`config.mk`:
```
export PLATFORM = asap7
export DESIGN_NAME = mem_arbiter_flat
export DESIGN_NICKNAME = d
export VERILOG_FILES = /design/src/rtl/cpu_types_pkg.sv /design/src/rtl/mem_arbiter_if.sv /design/src/rtl/rr_pick.sv /design/src/rtl/mem_arbiter.sv /design/src/flat_wrapper.sv
export SDC_FILE = /design/constraint.sdc
export NUM_CORES = 1
export LEC_CHECK = 0
export ABC_CLOCK_PERIOD_IN_PS = 225
export BUFFER_PORTS_ARGS = -buffer_cell BUFx4_ASAP7_75t_R
export CAP_MARGIN = 20
export CELL_PAD_IN_SITES_DETAIL_PLACEMENT = 2
export CELL_PAD_IN_SITES_GLOBAL_PLACEMENT = 2
export CORE_ASPECT_RATIO = 1.2
export CORE_MARGIN = 1
export CORE_UTILIZATION = 16
export CORNER = BC
export DETAILED_ROUTE_END_ITERATION = 10
export PLACE_DENSITY = 0.86
export SYNTH_ARGS = -nofsm -noshare
export SYNTH_HDL_FRONTEND = slang
export SYNTH_SLANG_ARGS = --single-unit
```
`constraint.sdc`:
```
# times in ps, capacitances in fF
create_clock -name CLK -period 225 [get_ports CLK]
set_input_delay 11.25 -clock CLK [delete_from_list [all_inputs] [get_ports CLK]]
set_output_delay 11.25 -clock CLK [all_outputs]
set_load 10 [all_outputs]
```
`src/rtl/cpu_types_pkg.sv`:
```
// -----------------------------------------------------------------------------
// cpu_types_pkg
// Shared CPU/memory types for the dual-core memory path.
//   word_t      : 32-bit data/address word
//   ramstate_t  : state reported by the RAM each cycle
//   ERROR_FILL  : word returned to a core whose access ended in ERROR
// -----------------------------------------------------------------------------
package cpu_types_pkg;

    typedef logic [31:0] word_t;

    typedef enum logic [1:0] {
        FREE   = 2'd0,
        BUSY   = 2'd1,
        ACCESS = 2'd2,
        ERROR  = 2'd3
    } ramstate_t;

    localparam word_t ERROR_FILL = 32'hBAD1BAD1;

endpackage

```
`src/rtl/mem_arbiter_if.sv`:
```
// -----------------------------------------------------------------------------
// mem_arbiter_if
// Bus between two cores, the memory arbiter and a single-ported RAM.
//   core side : iREN/iaddr (fetch), dREN/dWEN/daddr/dstore (data),
//               iwait/dwait (stall), iload/dload (read data)
//   ram side  : ramREN/ramWEN/ramaddr/ramstore (command),
//               ramload/ramstate (response)
// Modports:
//   slave  : the arbiter's view
//   master : the environment's view (cores + RAM)
// -----------------------------------------------------------------------------
interface mem_arbiter_if;
    import cpu_types_pkg::*;

    logic [1:0]      iREN;
    word_t [1:0]     iaddr;
    logic [1:0]      dREN;
    logic [1:0]      dWEN;
    word_t [1:0]     daddr;
    word_t [1:0]     dstore;

    logic [1:0]      iwait;
    logic [1:0]      dwait;
    word_t [1:0]     iload;
    word_t [1:0]     dload;

    logic            ramREN;
    logic            ramWEN;
    word_t           ramaddr;
    word_t           ramstore;
    word_t           ramload;
    ramstate_t       ramstate;

    modport slave (
        input  iREN, iaddr, dREN, dWEN, daddr, dstore, ramload, ramstate,
        output iwait, dwait, iload, dload, ramREN, ramWEN, ramaddr, ramstore
    );

    modport master (
        output iREN, iaddr, dREN, dWEN, daddr, dstore, ramload, ramstate,
        input  iwait, dwait, iload, dload, ramREN, ramWEN, ramaddr, ramstore
    );

endinterface

```
`src/rtl/rr_pick.sv`:
```
// -----------------------------------------------------------------------------
// rr_pick
// Combinational winner select for the memory arbiter.
//   dreq[1:0]  in  : per-core data request (read or write)
//   ireq[1:0]  in  : per-core instruction request
//   rr         in  : core that wins a tie within a class
//   valid      out : some request is pending
//   core       out : winning core
//   dclass     out : 1 = winner is a data request, 0 = instruction
// Any data request beats any instruction request.
// -----------------------------------------------------------------------------
module rr_pick (
    input  logic [1:0] dreq,
    input  logic [1:0] ireq,
    input  logic       rr,
    output logic       valid,
    output logic       core,
    output logic       dclass
);

    // Lone requester wins; with both requesting the rr core wins.
    function automatic logic pick(input logic [1:0] req, input logic tie);
        return (req == 2'b11) ? tie : req[1];
    endfunction

    always_comb begin
        valid  = (|dreq) | (|ireq);
        dclass = |dreq;
        core   = dclass ? pick(dreq, rr) : pick(ireq, rr);
    end

endmodule

```
`src/rtl/mem_arbiter.sv`:
```
// -----------------------------------------------------------------------------
// mem_arbiter
// Shares one RAM port between the instruction and data paths of two cores.
// A winner picked in IDLE is registered, so the RAM sees the request one
// cycle after it appears. The grant lasts until the RAM reports ACCESS or
// ERROR, or until the owner drops its request; the arbiter then always
// passes through IDLE before granting again.
//   CLK            in  : system clock
//   nRST           in  : asynchronous active-low reset
//   bus (slave)        : core request/stall/load ports and RAM command/response
// Parameter RR_INIT: core holding round-robin priority after reset.
// -----------------------------------------------------------------------------
module mem_arbiter
    import cpu_types_pkg::*;
#(
    parameter logic RR_INIT = 1'b0
) (
    input  logic          CLK,
    input  logic          nRST,
    mem_arbiter_if.slave  bus
);

    typedef enum logic [1:0] {
        IDLE    = 2'd0,
        GRANT_D = 2'd1,
        GRANT_I = 2'd2
    } state_t;

    state_t state, next_state;
    logic   owner, next_owner;
    logic   rr,    next_rr;

    logic   pick_valid, pick_core, pick_dclass;
    logic   done;
    word_t  fill;

    rr_pick u_pick (
        .dreq   (bus.dREN | bus.dWEN),
        .ireq   (bus.iREN),
        .rr     (rr),
        .valid  (pick_valid),
        .core   (pick_core),
        .dclass (pick_dclass)
    );

    // ERROR ends the transfer like ACCESS but hands the core a marker word.
    assign done = (bus.ramstate == ACCESS) || (bus.ramstate == ERROR);
    assign fill = (bus.ramstate == ERROR) ? ERROR_FILL : bus.ramload;

    // NOTE: only control state is reset here; every output is decoded from
    // it, so forcing IDLE is enough to park the whole bus during reset.
    always_ff @(posedge CLK or negedge nRST) begin
        if (!nRST) begin
            state <= IDLE;
            owner <= 1'b0;
            rr    <= RR_INIT;
        end else begin
            // NOTE: non-blocking so every register samples pre-edge values.
            state <= next_state;
            owner <= next_owner;
            rr    <= next_rr;
        end
    end

    always_comb begin
        // NOTE: every output gets a default first so no path infers a latch.
        next_state   = state;
        next_owner   = owner;
        next_rr      = rr;
        bus.iwait    = 2'b11;
        bus.dwait    = 2'b11;
        bus.iload    = '0;
        bus.dload    = '0;
        bus.ramREN   = 1'b0;
        bus.ramWEN   = 1'b0;
        bus.ramaddr  = '0;
        bus.ramstore = '0;

        case (state)
            IDLE: begin
                if (pick_valid) begin
                    next_state = pick_dclass ? GRANT_D : GRANT_I;
                    next_owner = pick_core;
                end
            end

            GRANT_D: begin
                bus.ramaddr  = bus.daddr[owner];
                bus.ramstore = bus.dstore[owner];
                if (!(bus.dREN[owner] | bus.dWEN[owner])) begin
                    // Owner withdrew: strobes stay low, rr keeps its value.
                    next_state = IDLE;
                end else begin
                    // Write takes precedence so REN and WEN are never both set.
                    bus.ramWEN = bus.dWEN[owner];
                    bus.ramREN = bus.dREN[owner] & ~bus.dWEN[owner];
                    if (done) begin
                        bus.dwait[owner] = 1'b0;
                        bus.dload[owner] = fill;
                        next_state       = IDLE;
                        next_rr          = ~owner;
                    end
                end
            end

            GRANT_I: begin
                bus.ramaddr = bus.iaddr[owner];
                if (!bus.iREN[owner]) begin
                    next_state = IDLE;
                end else begin
                    bus.ramREN = 1'b1;
                    if (done) begin
                        bus.iwait[owner] = 1'b0;
                        bus.iload[owner] = fill;
                        next_state       = IDLE;
                        next_rr          = ~owner;
                    end
                end
            end

            default: begin
                next_state = IDLE;
            end
        endcase
    end

endmodule

```
`src/flat_wrapper.sv`:
```
// flat-port wrapper written by rule: the top's interface ports become plain ports
module mem_arbiter_flat import cpu_types_pkg::*;
#(
    parameter logic RR_INIT = 1'b0
)
  (CLK, nRST, bus_iREN, bus_iaddr, bus_dREN, bus_dWEN, bus_daddr, bus_dstore, bus_ramload, bus_ramstate, bus_iwait, bus_dwait, bus_iload, bus_dload, bus_ramREN, bus_ramWEN, bus_ramaddr, bus_ramstore);
  mem_arbiter_if bus_i ();
  input  logic CLK;
  input  logic nRST;
  input wire logic [$bits(bus_i.iREN)-1:0] bus_iREN;
  input wire logic [$bits(bus_i.iaddr)-1:0] bus_iaddr;
  input wire logic [$bits(bus_i.dREN)-1:0] bus_dREN;
  input wire logic [$bits(bus_i.dWEN)-1:0] bus_dWEN;
  input wire logic [$bits(bus_i.daddr)-1:0] bus_daddr;
  input wire logic [$bits(bus_i.dstore)-1:0] bus_dstore;
  input wire logic [$bits(bus_i.ramload)-1:0] bus_ramload;
  input wire logic [$bits(bus_i.ramstate)-1:0] bus_ramstate;
  output wire logic [$bits(bus_i.iwait)-1:0] bus_iwait;
  output wire logic [$bits(bus_i.dwait)-1:0] bus_dwait;
  output wire logic [$bits(bus_i.iload)-1:0] bus_iload;
  output wire logic [$bits(bus_i.dload)-1:0] bus_dload;
  output wire logic [$bits(bus_i.ramREN)-1:0] bus_ramREN;
  output wire logic [$bits(bus_i.ramWEN)-1:0] bus_ramWEN;
  output wire logic [$bits(bus_i.ramaddr)-1:0] bus_ramaddr;
  output wire logic [$bits(bus_i.ramstore)-1:0] bus_ramstore;
  assign bus_i.iREN = bus_iREN;
  assign bus_i.iaddr = bus_iaddr;
  assign bus_i.dREN = bus_dREN;
  assign bus_i.dWEN = bus_dWEN;
  assign bus_i.daddr = bus_daddr;
  assign bus_i.dstore = bus_dstore;
  assign bus_i.ramload = bus_ramload;
  assign bus_i.ramstate = bus_ramstate;
  assign bus_iwait = bus_i.iwait;
  assign bus_dwait = bus_i.dwait;
  assign bus_iload = bus_i.iload;
  assign bus_dload = bus_i.dload;
  assign bus_ramREN = bus_i.ramREN;
  assign bus_ramWEN = bus_i.ramWEN;
  assign bus_ramaddr = bus_i.ramaddr;
  assign bus_ramstore = bus_i.ramstore;
  mem_arbiter #(.RR_INIT(RR_INIT)) u_core (.CLK(CLK), .nRST(nRST), .bus(bus_i));
endmodule
```
==> reports/metrics.cfg, run 1 <==
[status]
status=complete, but fails checks
violations=negative setup slack

[yosys]
yosysTopAreaCell=AND2x2
synth_ff_type=DFFASRHQNx1
synth_comb_area_leader=compound AO/OA/AOI/OAI gates
synth_commonest_cells=AND2x2, AO21x1, OA21x2
synthSimpleGateAreaFrac=0.387
synth-async-reset-ratio=1.00
synthAdderAreaFrac=0
ys_seq_area_frac=0.0326
postSynthCellCount=494
synthTopCellsByArea=AND2x2, AO21x1, OA21x2, AND3x1, OA211x2
synthesis.area_sq_um=46.5
syn_avg_cell_area_sq_um=0.0941
ys_ff_latch=4
yosys_warnings=1
yosysMostFrequentCell=AND2x2
synth_xor_area_frac=0
yosys.cell_types.count=26
netlist.area_leader.share=0.196
synth_compound_area_frac=0.466

[floorplan]
die_h_microns=20.7
start_util=0.163
io_pins=432
core_area_sq_um=285
rows=68
die_x_microns=17.6
dieArea_sq_um=363

[routing]
firstDrtPassIters=3
wl_per_cell_microns=2.96
routed_via_density=6.66
route.detailed.drc=0
via_count=7114
routed_wl_microns=3160
antenna_left=0
dr.first_iter.drc_count=88

[setup_path]
r2r-end=u_core.rr$_DFFE_PN0P_
crit_slowest_cell=DFFASRHQNx1
path_cells=BUFx3 > INVx4 > BUFx24 > OA211x2 > AO21x1 > BUFx6f
worst_setup_path_start_kind=flop
cp.required_ps=214
critical_path_class=flop to output pin
r2r_start=u_core.owner$_DFFE_PN0P_
crit_fanout=39
critical-path-max-stage-delay_ps=42
cp-end-kind=output pin
arrival_ps=226
reg2reg_slack_ps=22
worstRegToRegCells=8

[placed_design]
post-place-ws_ps=-0.801
hpwl_microns=2430
io_buffer_count=431
gp_congestion=0.590
dp.cells=1033
place_area_sq_um=93.3

[global_routing]
grt_pass1_wl_microns=4250
grt_max_degree=57
overflow=0
grt_pass1_vias=7161
grt_usage=0.0934

[clock_tree]
cts.reportedPaths.clkPinSlew_ps=8
clock_latency_ps=33
htree_num_levels=1
cts_tree=done
clock_sinks=4
cts_buffer_depth=2
cts_root_buf=BUFx4
numCtsBuffers=3

[power_and_ir_drop]
ir_drop_v=0.00753
p_leak_uw=0.0926
p_total_uw=3760
powerDensity_mw_per_mm2=35500

[timing]
fin_worst_skew_ps=0.546
hold_viol_final=0
setup_violations=117
rsz0062_at_grt=yes
max_slew.worst_pin.slew_ps=83.8
drv_slew=0
slew_headroom=0.738
layout_min_cycle_time_ps=237
maxClockFrequency_mhz=4210
setup_slack_ps=-12.3
fin_crit_sh=1.05
tns_ps=-690

[layout]
fillers=1754
final_area_sq_um=106
n_antenna_cell=0
drive_gt1_frac=0.819
syn_to_final_growth_pct=128
num-nets-final=1168
stdcell_count=1068

[flow_run]
maxCapViolCount=0

[worst_hold_path]
hp-class=input pin to asynchronous set/reset pin

-- worst max path at each step --
stage	start	endpoint	slack [ps]	cells after the start
finish	u_core.owner$_DFFE_PN0P_	bus_ramaddr[14]	-12	6
global route	u_core.owner$_DFFE_PN0P_	bus_dload[33]	-16	7
CTS	u_core.owner$_DFFE_PN0P_	bus_dload[56]	-8	7
detailed placement	u_core.owner$_DFFE_PN0P_	bus_ramstore[31]	-0.8	6
global placement	u_core.owner$_DFFE_PN0P_	bus_ramstore[31]	3	6
floorplan	u_core.owner$_DFFE_PN0P_	bus_dload[30]	31	6
-- worst max-delay path: cells and delay by family, from the launching register on --
| family | cells | cell delay, ps |
|---|---|---|
| buf+inv | 4 | 65 |
| compound gates | 2 | 57 |
| flops | 1 | 42 |
-- per-layer routing --
metal / global-route usage / routed length, microns
M2: 0.169 / 1010
M3: 0.182 / 1450
M4: 0.0614 / 421
M5: 0.0469 / 280
M6: 0 / 0
M7: 0 / 0
-- registers in the layout, summed over array words and instances (netlist names) --
register	cells
u_core.owner	1
u_core.state	2
u_core.rr	1
-- layout by cell type (no fill, tap or decap), drive strengths merged, types with 3 or more instances in the layout --
cell type / n
BUF: 494
AND2: 105
AO21: 100
OA21: 76
AND3: 57
OA211: 34
OR2: 33
INV: 10
OAI21: 4
DFFASRHQN: 4
TIEHI: 4
NAND2: 3
-- cells by family after synthesis --
group	Yosys count
compound gates	219
other cells	1
flops	4
buf+inv	69
simple gates	201
-- layout make-up --
class / instances / area (sq um) / area share
clock buffer: 3 / 0.306 / 0.00289
inverter: 10 / 0.525 / 0.00495
multi-input combinational: 420 / 39.8 / 0.376
sequential: 4 / 1.52 / 0.0143
tap: 136 / 3.97 / 0.0374
tie: 4 / 0.175 / 0.00165
timing repair buffer: 491 / 59.6 / 0.563
-- power breakdown --
group / internal, uW / leakage [uW] / total [uW] / switching, uW
Sequential: 40.7 / 0.000456 / 54.8 / 14.1
Combinational: 1760 / 0.0919 / 3660 / 1890
Clock: 31.6 / 0.000228 / 44.5 / 13.0
-- metrics by stage --
| stage | hold WS, ps | utilization |
|---|---|---|
| after floorplan | -5.65 | - |
| after detailed placement | 10.8 | 0.328 |
| after global placement | 10.7 | 0.328 |
| final | 0.695 | 0.372 |
| after CTS | 0.353 | 0.357 |
| after global routing | 1.65 | 0.372 |
-- timing repair --
action / in CTS / in global routing
gates resized for setup: 254 / 113
hold endpoints to repair: 4 / 0
hold buffers: 2 / 0
setup buffers: 12 / 1
cloned: 6 / 11
pin swaps: 18 / 31
setup endpoints to repair: 159 / 168
(Power assumes the default switching activity.)
==> inputs of run 2 (changes only) <==
--- a/config.mk
+++ b/config.mk
@@ -10,12 +10,13 @@
 export CAP_MARGIN = 20
 export CELL_PAD_IN_SITES_DETAIL_PLACEMENT = 2
 export CELL_PAD_IN_SITES_GLOBAL_PLACEMENT = 2
-export CORE_ASPECT_RATIO = 1.2
+export CORE_ASPECT_RATIO = 0.7
 export CORE_MARGIN = 1
 export CORE_UTILIZATION = 16
 export CORNER = BC
 export DETAILED_ROUTE_END_ITERATION = 10
 export PLACE_DENSITY = 0.86
+export SKIP_LAST_GASP = 1
 export SYNTH_ARGS = -nofsm -noshare
 export SYNTH_HDL_FRONTEND = slang
 export SYNTH_SLANG_ARGS = --single-unit
==> run 2 against run 1 <==
The flow still finishes with violations (negative setup slack). Via count is 0.38% lower. Critical path depth grew 1. Sequential power fell by 7.7%. Cell count shrank 2.8%. Register-to-register slack lost 5 ps. Clock skew barely moved. Total power fell by 2.0%. Final area fell by 1.2%. Worst setup slack lost 16 ps. Clock-buffer cell count unchanged. Clock power fell by 3%. Core utilization down 0.52 points. Largest power group unchanged.
==> reports/metrics.cfg, run 2 (same netlist as run 1, synthesis figures left out) <==
[placed_design]
place_area_sq_um=91.7  ; was 93.3 sq um
gp_congestion=0.608  ; was 0.590
io_buffer_count=431  ; unchanged
hpwl_microns=2350  ; was 2430 microns
dp.cells=992  ; was 1033

[floorplan]
start_util=0.163  ; about the same
core_area_sq_um=285  ; about the same
io_pins=432  ; unchanged
dieArea_sq_um=364  ; was 363 sq um
die_x_microns=22.4  ; was 17.6 microns
die_h_microns=16.3  ; was 20.7 microns
rows=52  ; was 68

[layout]
largestRegisters=u_core.state x2, u_core.owner x1, u_core.rr x1  ; unchanged
final_area_sq_um=105  ; was 106 sq um
fillers=1759  ; was 1754
stdcell_count=1038  ; was 1068
fin_util=0.367  ; was 0.372
num-nets-final=1170  ; was 1168
n_antenna_cell=0  ; unchanged
layout_common_cells=BUFx4, BUFx6f, AND2x2  ; unchanged
syn_to_final_growth_pct=125  ; was 128%
top_register=u_core.state  ; unchanged
largest_reg_flops=2  ; unchanged
drive_gt1_frac=0.820  ; was 0.819
final_common_cell=BUFx4  ; unchanged

[clock_tree]
htree_num_levels=1  ; unchanged
cts_root_buf=BUFx4  ; unchanged
clock_latency_ps=33  ; about the same
numCtsBuffers=3  ; unchanged
clock_sinks=4  ; unchanged
cts_tree=done  ; unchanged
cts_buffer_depth=2  ; unchanged
cts.reportedPaths.clkPinSlew_ps=8  ; about the same

[timing]
fin_crit_sh=1.13  ; was 1.05
drv_slew=0  ; unchanged
layout_min_cycle_time_ps=253  ; was 237 ps
rsz0062_at_grt=yes  ; unchanged
max_slew.worst_pin.slew_ps=101  ; was 83.8 ps
setup_violations=147  ; was 117
hold_viol_final=0  ; unchanged
setup_slack_ps=-28.4  ; was -12.3 ps
maxClockFrequency_mhz=3950  ; was 4210 MHz
slew_headroom=0.684  ; was 0.738
fin_worst_skew_ps=0.569  ; was 0.546 ps

[global_routing]
overflow=0  ; unchanged
gr-usage-m4=0.0886  ; was 0.0614
grt_pass1_vias=6996  ; was 7161
use_m2=0.189  ; was 0.169
busiest_layer=M2  ; was M3
grt_usage=0.0988  ; was 0.0934
grt_pass1_wl_microns=4450  ; was 4250 microns
grt_use_m3=0.180  ; was 0.182
grt_max_degree=95  ; was 57

[setup_path]
cp-end-kind=output pin  ; unchanged
cp.required_ps=214  ; about the same
crit_fanout=47  ; was 39
reg2reg_slack_ps=17  ; was 22 ps
arrival_ps=242  ; was 226 ps
worst_setup_path_start_kind=flop  ; unchanged
critical_path_class=flop to output pin  ; unchanged

[status]
status=complete, but fails checks  ; unchanged
violations=negative setup slack  ; unchanged

[routing]
firstDrtPassIters=3  ; unchanged
dr.first_iter.drc_count=114  ; was 88
route.detailed.drc=0  ; unchanged
routed_via_density=6.83  ; was 6.66
via_count=7087  ; was 7114
routed_wl_microns=3300  ; was 3160 microns
wl_per_cell_microns=3.18  ; was 2.96 microns
antenna_left=0  ; unchanged

[flow_run]
maxCapViolCount=0  ; unchanged

[worst_hold_path]
hp-class=input pin to asynchronous set/reset pin  ; unchanged

[power_and_ir_drop]
p_leak_uw=0.0923  ; was 0.0926 uW
ir_drop_v=0.00768  ; was 0.00753 V
p_total_uw=3680  ; was 3760 uW
powerDensity_mw_per_mm2=35200  ; was 35500 mW/mm^2

run 2: cell count changes in the layout (fill, tap and decap cells not counted), sizes merged:
cell,delta
BUF,+2
run 2: timing repair:
| action | in CTS | in global routing |
|---|---|---|
| pin swaps | 38 | 28 |
| endpoints found under the hold margin | 4 | 0 |
| setup buffers | 10 | 16 |
| resized for setup | 259 | 74 |
| endpoints found under the setup margin | 179 | 195 |
| gates cloned | 10 | 8 |
| hold buffers | 2 | 0 |
run 2: metrics by stage:
stage,worst slack (ps),TNS (ps),hold WS (ps)
finish,-28.4,-2095,0.670
global route,-34.7,-2967,0.899
CTS,-11.3,-634,0.257
detailed placement,-2.17,-9.29,10.8
global placement,2.50,0,10.8
floorplan,30.8,0,-5.65
run 2: layer usage:
layer,part of all wire,up-vias,wire length (microns)
M1,-,2610,-
M2,0.36,3700,1170
M3,0.41,617,1360
M4,0.18,158,585
M5,0.053,2,175
M6,0,0,0
M7,0,-,0
run 2: final cells by class:
cell class | count | area (sq um) | share of cell area
tap | 104 | 3.03 | 0.0290
inverter | 10 | 0.583 | 0.00557
multi-input combinational | 420 | 40.0 | 0.382
tie | 4 | 0.175 | 0.00167
timing repair buffer | 493 | 59.0 | 0.564
clock buffer | 3 | 0.306 | 0.00293
sequential | 4 | 1.52 | 0.0145
run 2: worst paths after layout:
kind	from	end	cells after the start
min reg2reg	u_core.rr$_DFFE_PN0P_	u_core.rr$_DFFE_PN0P_	2
min	nRST	u_core.state[1]$_DFFE_PN0P_	3
max in group asynchronous	nRST	u_core.rr$_DFFE_PN0P_	3
max	u_core.owner$_DFFE_PN0P_	bus_ramaddr[25]	7
max reg2reg	u_core.owner$_DFFE_PN0P_	u_core.rr$_DFFE_PN0P_	8
min in group CLK	bus_ramstate[1]	u_core.state[0]$_DFFE_PN0P_	3
run 2: worst max-delay path: stages, from the launching register on:
cell,delay [ps]
DFFASRHQNx1,43
BUFx3,17
BUFx6f,13
INVx6,6
BUFx24,19
OA211x2,42
AO21x1,18
BUFx6f,17
run 2: where the power goes:
| group | total (uW) | internal, uW | switching [uW] |
|---|---|---|---|
| clock | 43.0 | 31.5 | 11.4 |
| sequential | 50.6 | 40.7 | 9.86 |
| combinational | 3590 | 1700 | 1890 |
==> inputs of run 3 (changes only) <==
--- a/config.mk
+++ b/config.mk
@@ -5,6 +5,7 @@
 export SDC_FILE = /design/constraint.sdc
 export NUM_CORES = 1
 export LEC_CHECK = 0
+export ABC_AREA = 1
 export ABC_CLOCK_PERIOD_IN_PS = 225
 export BUFFER_PORTS_ARGS = -buffer_cell BUFx4_ASAP7_75t_R
 export CAP_MARGIN = 20
@@ -12,10 +13,10 @@
 export CELL_PAD_IN_SITES_GLOBAL_PLACEMENT = 2
 export CORE_ASPECT_RATIO = 0.7
 export CORE_MARGIN = 1
-export CORE_UTILIZATION = 16
+export CORE_UTILIZATION = 18
 export CORNER = BC
 export DETAILED_ROUTE_END_ITERATION = 10
-export PLACE_DENSITY = 0.86
+export PLACE_DENSITY = 0.87
 export SKIP_LAST_GASP = 1
 export SYNTH_ARGS = -nofsm -noshare
 export SYNTH_HDL_FRONTEND = slang
==> run 3 against run 2 <==
The flow still finishes with violations (negative setup slack). Die area rose by 1.7%. Core utilization rose by 5.0 points. Sequential power rose by 3%. Synthesized area rose by 15%. Worst hold slack improved by 0.85 ps. Fmax rose by 3.0%. Synthesized cell count rose by 8.3%. Routed wire length rose by 8.0%. Via count rose by 0.75%. Critical path depth rose by 2. Global-route usage rose by 0.48 points. Combinational power rose by 7.8%.
==> reports/metrics.cfg, run 3 <==
[status]
status=complete, but fails checks  ; unchanged
violations=negative setup slack  ; unchanged

[layout]
largest_reg_flops=2  ; unchanged
num-nets-final=1237  ; was 1170
fillers=1735  ; was 1759
final_common_cell=BUFx4  ; unchanged
drive_gt1_frac=0.782  ; was 0.820
fin_util=0.417  ; was 0.367
stdcell_count=1107  ; was 1038
layout_common_cells=BUFx4, BUFx6f, NOR2x2  ; was BUFx4, BUFx6f, AND2x2
n_antenna_cell=0  ; unchanged
top_register=u_core.state  ; unchanged
largestRegisters=u_core.state x2, u_core.owner x1, u_core.rr x1  ; unchanged
syn_to_final_growth_pct=130  ; was 125%

[placed_design]
gp_congestion=0.583  ; was 0.608
io_buffer_count=431  ; unchanged
hpwl_microns=2440  ; was 2350 microns
dp.cells=1061  ; was 992

[setup_path]
worst_setup_path_start_kind=flop  ; unchanged
crit_fanout=7  ; was 47
worstRegToRegCells=9  ; was 8
cp-end-kind=output pin  ; unchanged
critical_path_class=flop to output pin  ; unchanged
arrival_ps=235  ; was 242 ps
cp.required_ps=214  ; about the same

[flow_run]
maxCapViolCount=0  ; unchanged

[yosys]
syn_avg_cell_area_sq_um=0.0996  ; was 0.0941 sq um
netlist.area_leader.share=0.182  ; was 0.196
yosysMostFrequentCell=NOR2x1  ; was AND2x2
yosys.cell_types.count=25  ; was 26
yosysTopAreaCell=NOR2x1  ; was AND2x2
ys_seq_area_frac=0.0284  ; was 0.0326
ys_ff_latch=4  ; unchanged
postSynthCellCount=535  ; was 494
synthesis.area_sq_um=53.3  ; was 46.5 sq um
synth-async-reset-ratio=1.00  ; unchanged
synth_commonest_cells=NOR2x1, AND2x2, AO21x1  ; was AND2x2, AO21x1, OA21x2
synthTopCellsByArea=NOR2x1, NOR2x2, OA21x2, AND2x2, AO21x1  ; was AND2x2, AO21x1, OA21x2, AND3x1, OA211x2
synth_ff_type=DFFASRHQNx1  ; unchanged
yosys_warnings=1  ; unchanged

[power_and_ir_drop]
p_leak_uw=0.104  ; was 0.0923 uW
p_total_uw=3970  ; was 3680 uW
powerDensity_mw_per_mm2=32400  ; was 35200 mW/mm^2
ir_drop_v=0.00837  ; was 0.00768 V

[clock_tree]
cts_root_buf=BUFx4  ; unchanged
clock_sinks=4  ; unchanged
htree_num_levels=1  ; unchanged
cts_buffer_depth=2  ; unchanged
clock_latency_ps=34  ; was 33 ps
cts_tree=done  ; unchanged
cts.reportedPaths.clkPinSlew_ps=8  ; about the same
numCtsBuffers=3  ; unchanged

[floorplan]
dieArea_sq_um=370  ; was 364 sq um
core_area_sq_um=294  ; was 285 sq um
io_pins=432  ; unchanged
die_h_microns=16.4  ; was 16.3 microns
start_util=0.182  ; was 0.163
die_x_microns=22.6  ; was 22.4 microns
rows=53  ; was 52

[timing]
tns_ps=-1756  ; was -2095 ps
layout_min_cycle_time_ps=246  ; was 253 ps
hold_viol_final=0  ; unchanged
fin_crit_sh=1.09  ; was 1.13
rsz0062_at_grt=yes  ; unchanged
maxClockFrequency_mhz=4070  ; was 3950 MHz
slew_headroom=0.788  ; was 0.684
setup_slack_ps=-21.0  ; was -28.4 ps
drv_slew=0  ; unchanged
fin_worst_skew_ps=0.802  ; was 0.569 ps
setup_violations=154  ; was 147
max_slew.worst_pin.slew_ps=68.0  ; was 101 ps

[routing]
firstDrtPassIters=4  ; was 3
routed_via_density=6.45  ; was 6.83
dr.first_iter.drc_count=50  ; was 114
route.detailed.drc=0  ; unchanged
routed_wl_microns=3560  ; was 3300 microns
antenna_left=0  ; unchanged
via_count=7140  ; was 7087
wl_per_cell_microns=3.22  ; was 3.18 microns

[global_routing]
grt_pass1_vias=7311  ; was 6996
grt_max_degree=77  ; was 95
grt_pass1_wl_microns=4630  ; was 4450 microns
overflow=0  ; unchanged
grt_usage=0.104  ; was 0.0988

[worst_hold_path]
hp-class=input pin to asynchronous set/reset pin  ; unchanged

-- run 3: final cells by class --
class	count	area, sq um	share of cell area
clock buffers	3	0.306	0.00250
repair buffers	510	64.0	0.523
tie cells	4	0.175	0.00143
flip-flops and latches	4	1.52	0.0124
well taps	106	3.09	0.0253
multi-input cells	437	51.2	0.419
inverters	43	2.01	0.0164
-- run 3: logic make-up (layout without fill, tap and decap cells) --
logic type      Yosys count  in the layout  synth area share
simple gates            262            262             0.501
compound gates          175            175             0.337
other cells               1              4          0.000821
flops                     4              4            0.0284
buf+inv                  93            556             0.132
-- run 3: metal layers --
metal | vias up | global-route usage | routed length, microns
M6 | 0 | 0 | 0
M4 | 241 | 0.0884 | 566
M3 | 581 | 0.198 | 1590
M7 | - | 0 | 0
M5 | 2 | 0.0515 | 288
M2 | 3661 | 0.175 | 1110
M1 | 2655 | - | -
-- run 3: metrics by stage --
stage	worst slack [ps]	hold slack [ps]	area, sq um
after detailed placement	-4.19	12.3	99.3
after global routing	-28.1	1.58	122
after CTS	-14.0	0.931	113
after floorplan	14.6	-5.65	53.4
final	-21.0	1.52	122
after global placement	10.7	11.8	99.3
-- run 3: power breakdown --
group	total, uW	leakage [uW]	internal, uW	switching, uW
Combinational	3870	0.103	1750	2120
Sequential	52.2	0.000455	40.6	11.6
Clock	44.6	0.000228	31.6	13.0
Total	3970	0.104	1830	2140
-- run 3: worst paths after layout --
| kind | startpoint | endpoint | slack, ps |
|---|---|---|---|
| worst max-delay path | u_core.owner$_DFFE_PN0P_ | bus_dload[18] | -21 |
| worst min-delay path | nRST | u_core.rr$_DFFE_PN0P_ | 2 |
| worst max register to register | u_core.state[0]$_DFFE_PN0P_ | u_core.rr$_DFFE_PN0P_ | 37 |
| worst min register to register | u_core.rr$_DFFE_PN0P_ | u_core.rr$_DFFE_PN0P_ | 54 |
| max in group asynchronous | nRST | u_core.state[0]$_DFFE_PN0P_ | 213 |
| min in group CLK | bus_ramstate[1] | u_core.state[0]$_DFFE_PN0P_ | 4 |
-- run 3: worst max-delay path, cell delays in order (launching register included) --
cell         delay, ps
DFFASRHQNx1         45
BUFx6f              20
INVx8                8
NAND2x2             10
NAND2x2              8
AO21x2              21
OR2x6               27
BUFx6f              21
NOR2x2               9
BUFx4f              20
-- run 3: what timing repair did --
action / 4_1_cts / 5_1_grt
hold buffers: 3 / 0
gates resized for setup: 351 / 187
endpoints found under the setup margin: 166 / 191
hold endpoints to repair: 5 / 0
setup buffers: 14 / 12
pin swaps: 8 / 65
cloned: 8 / 7
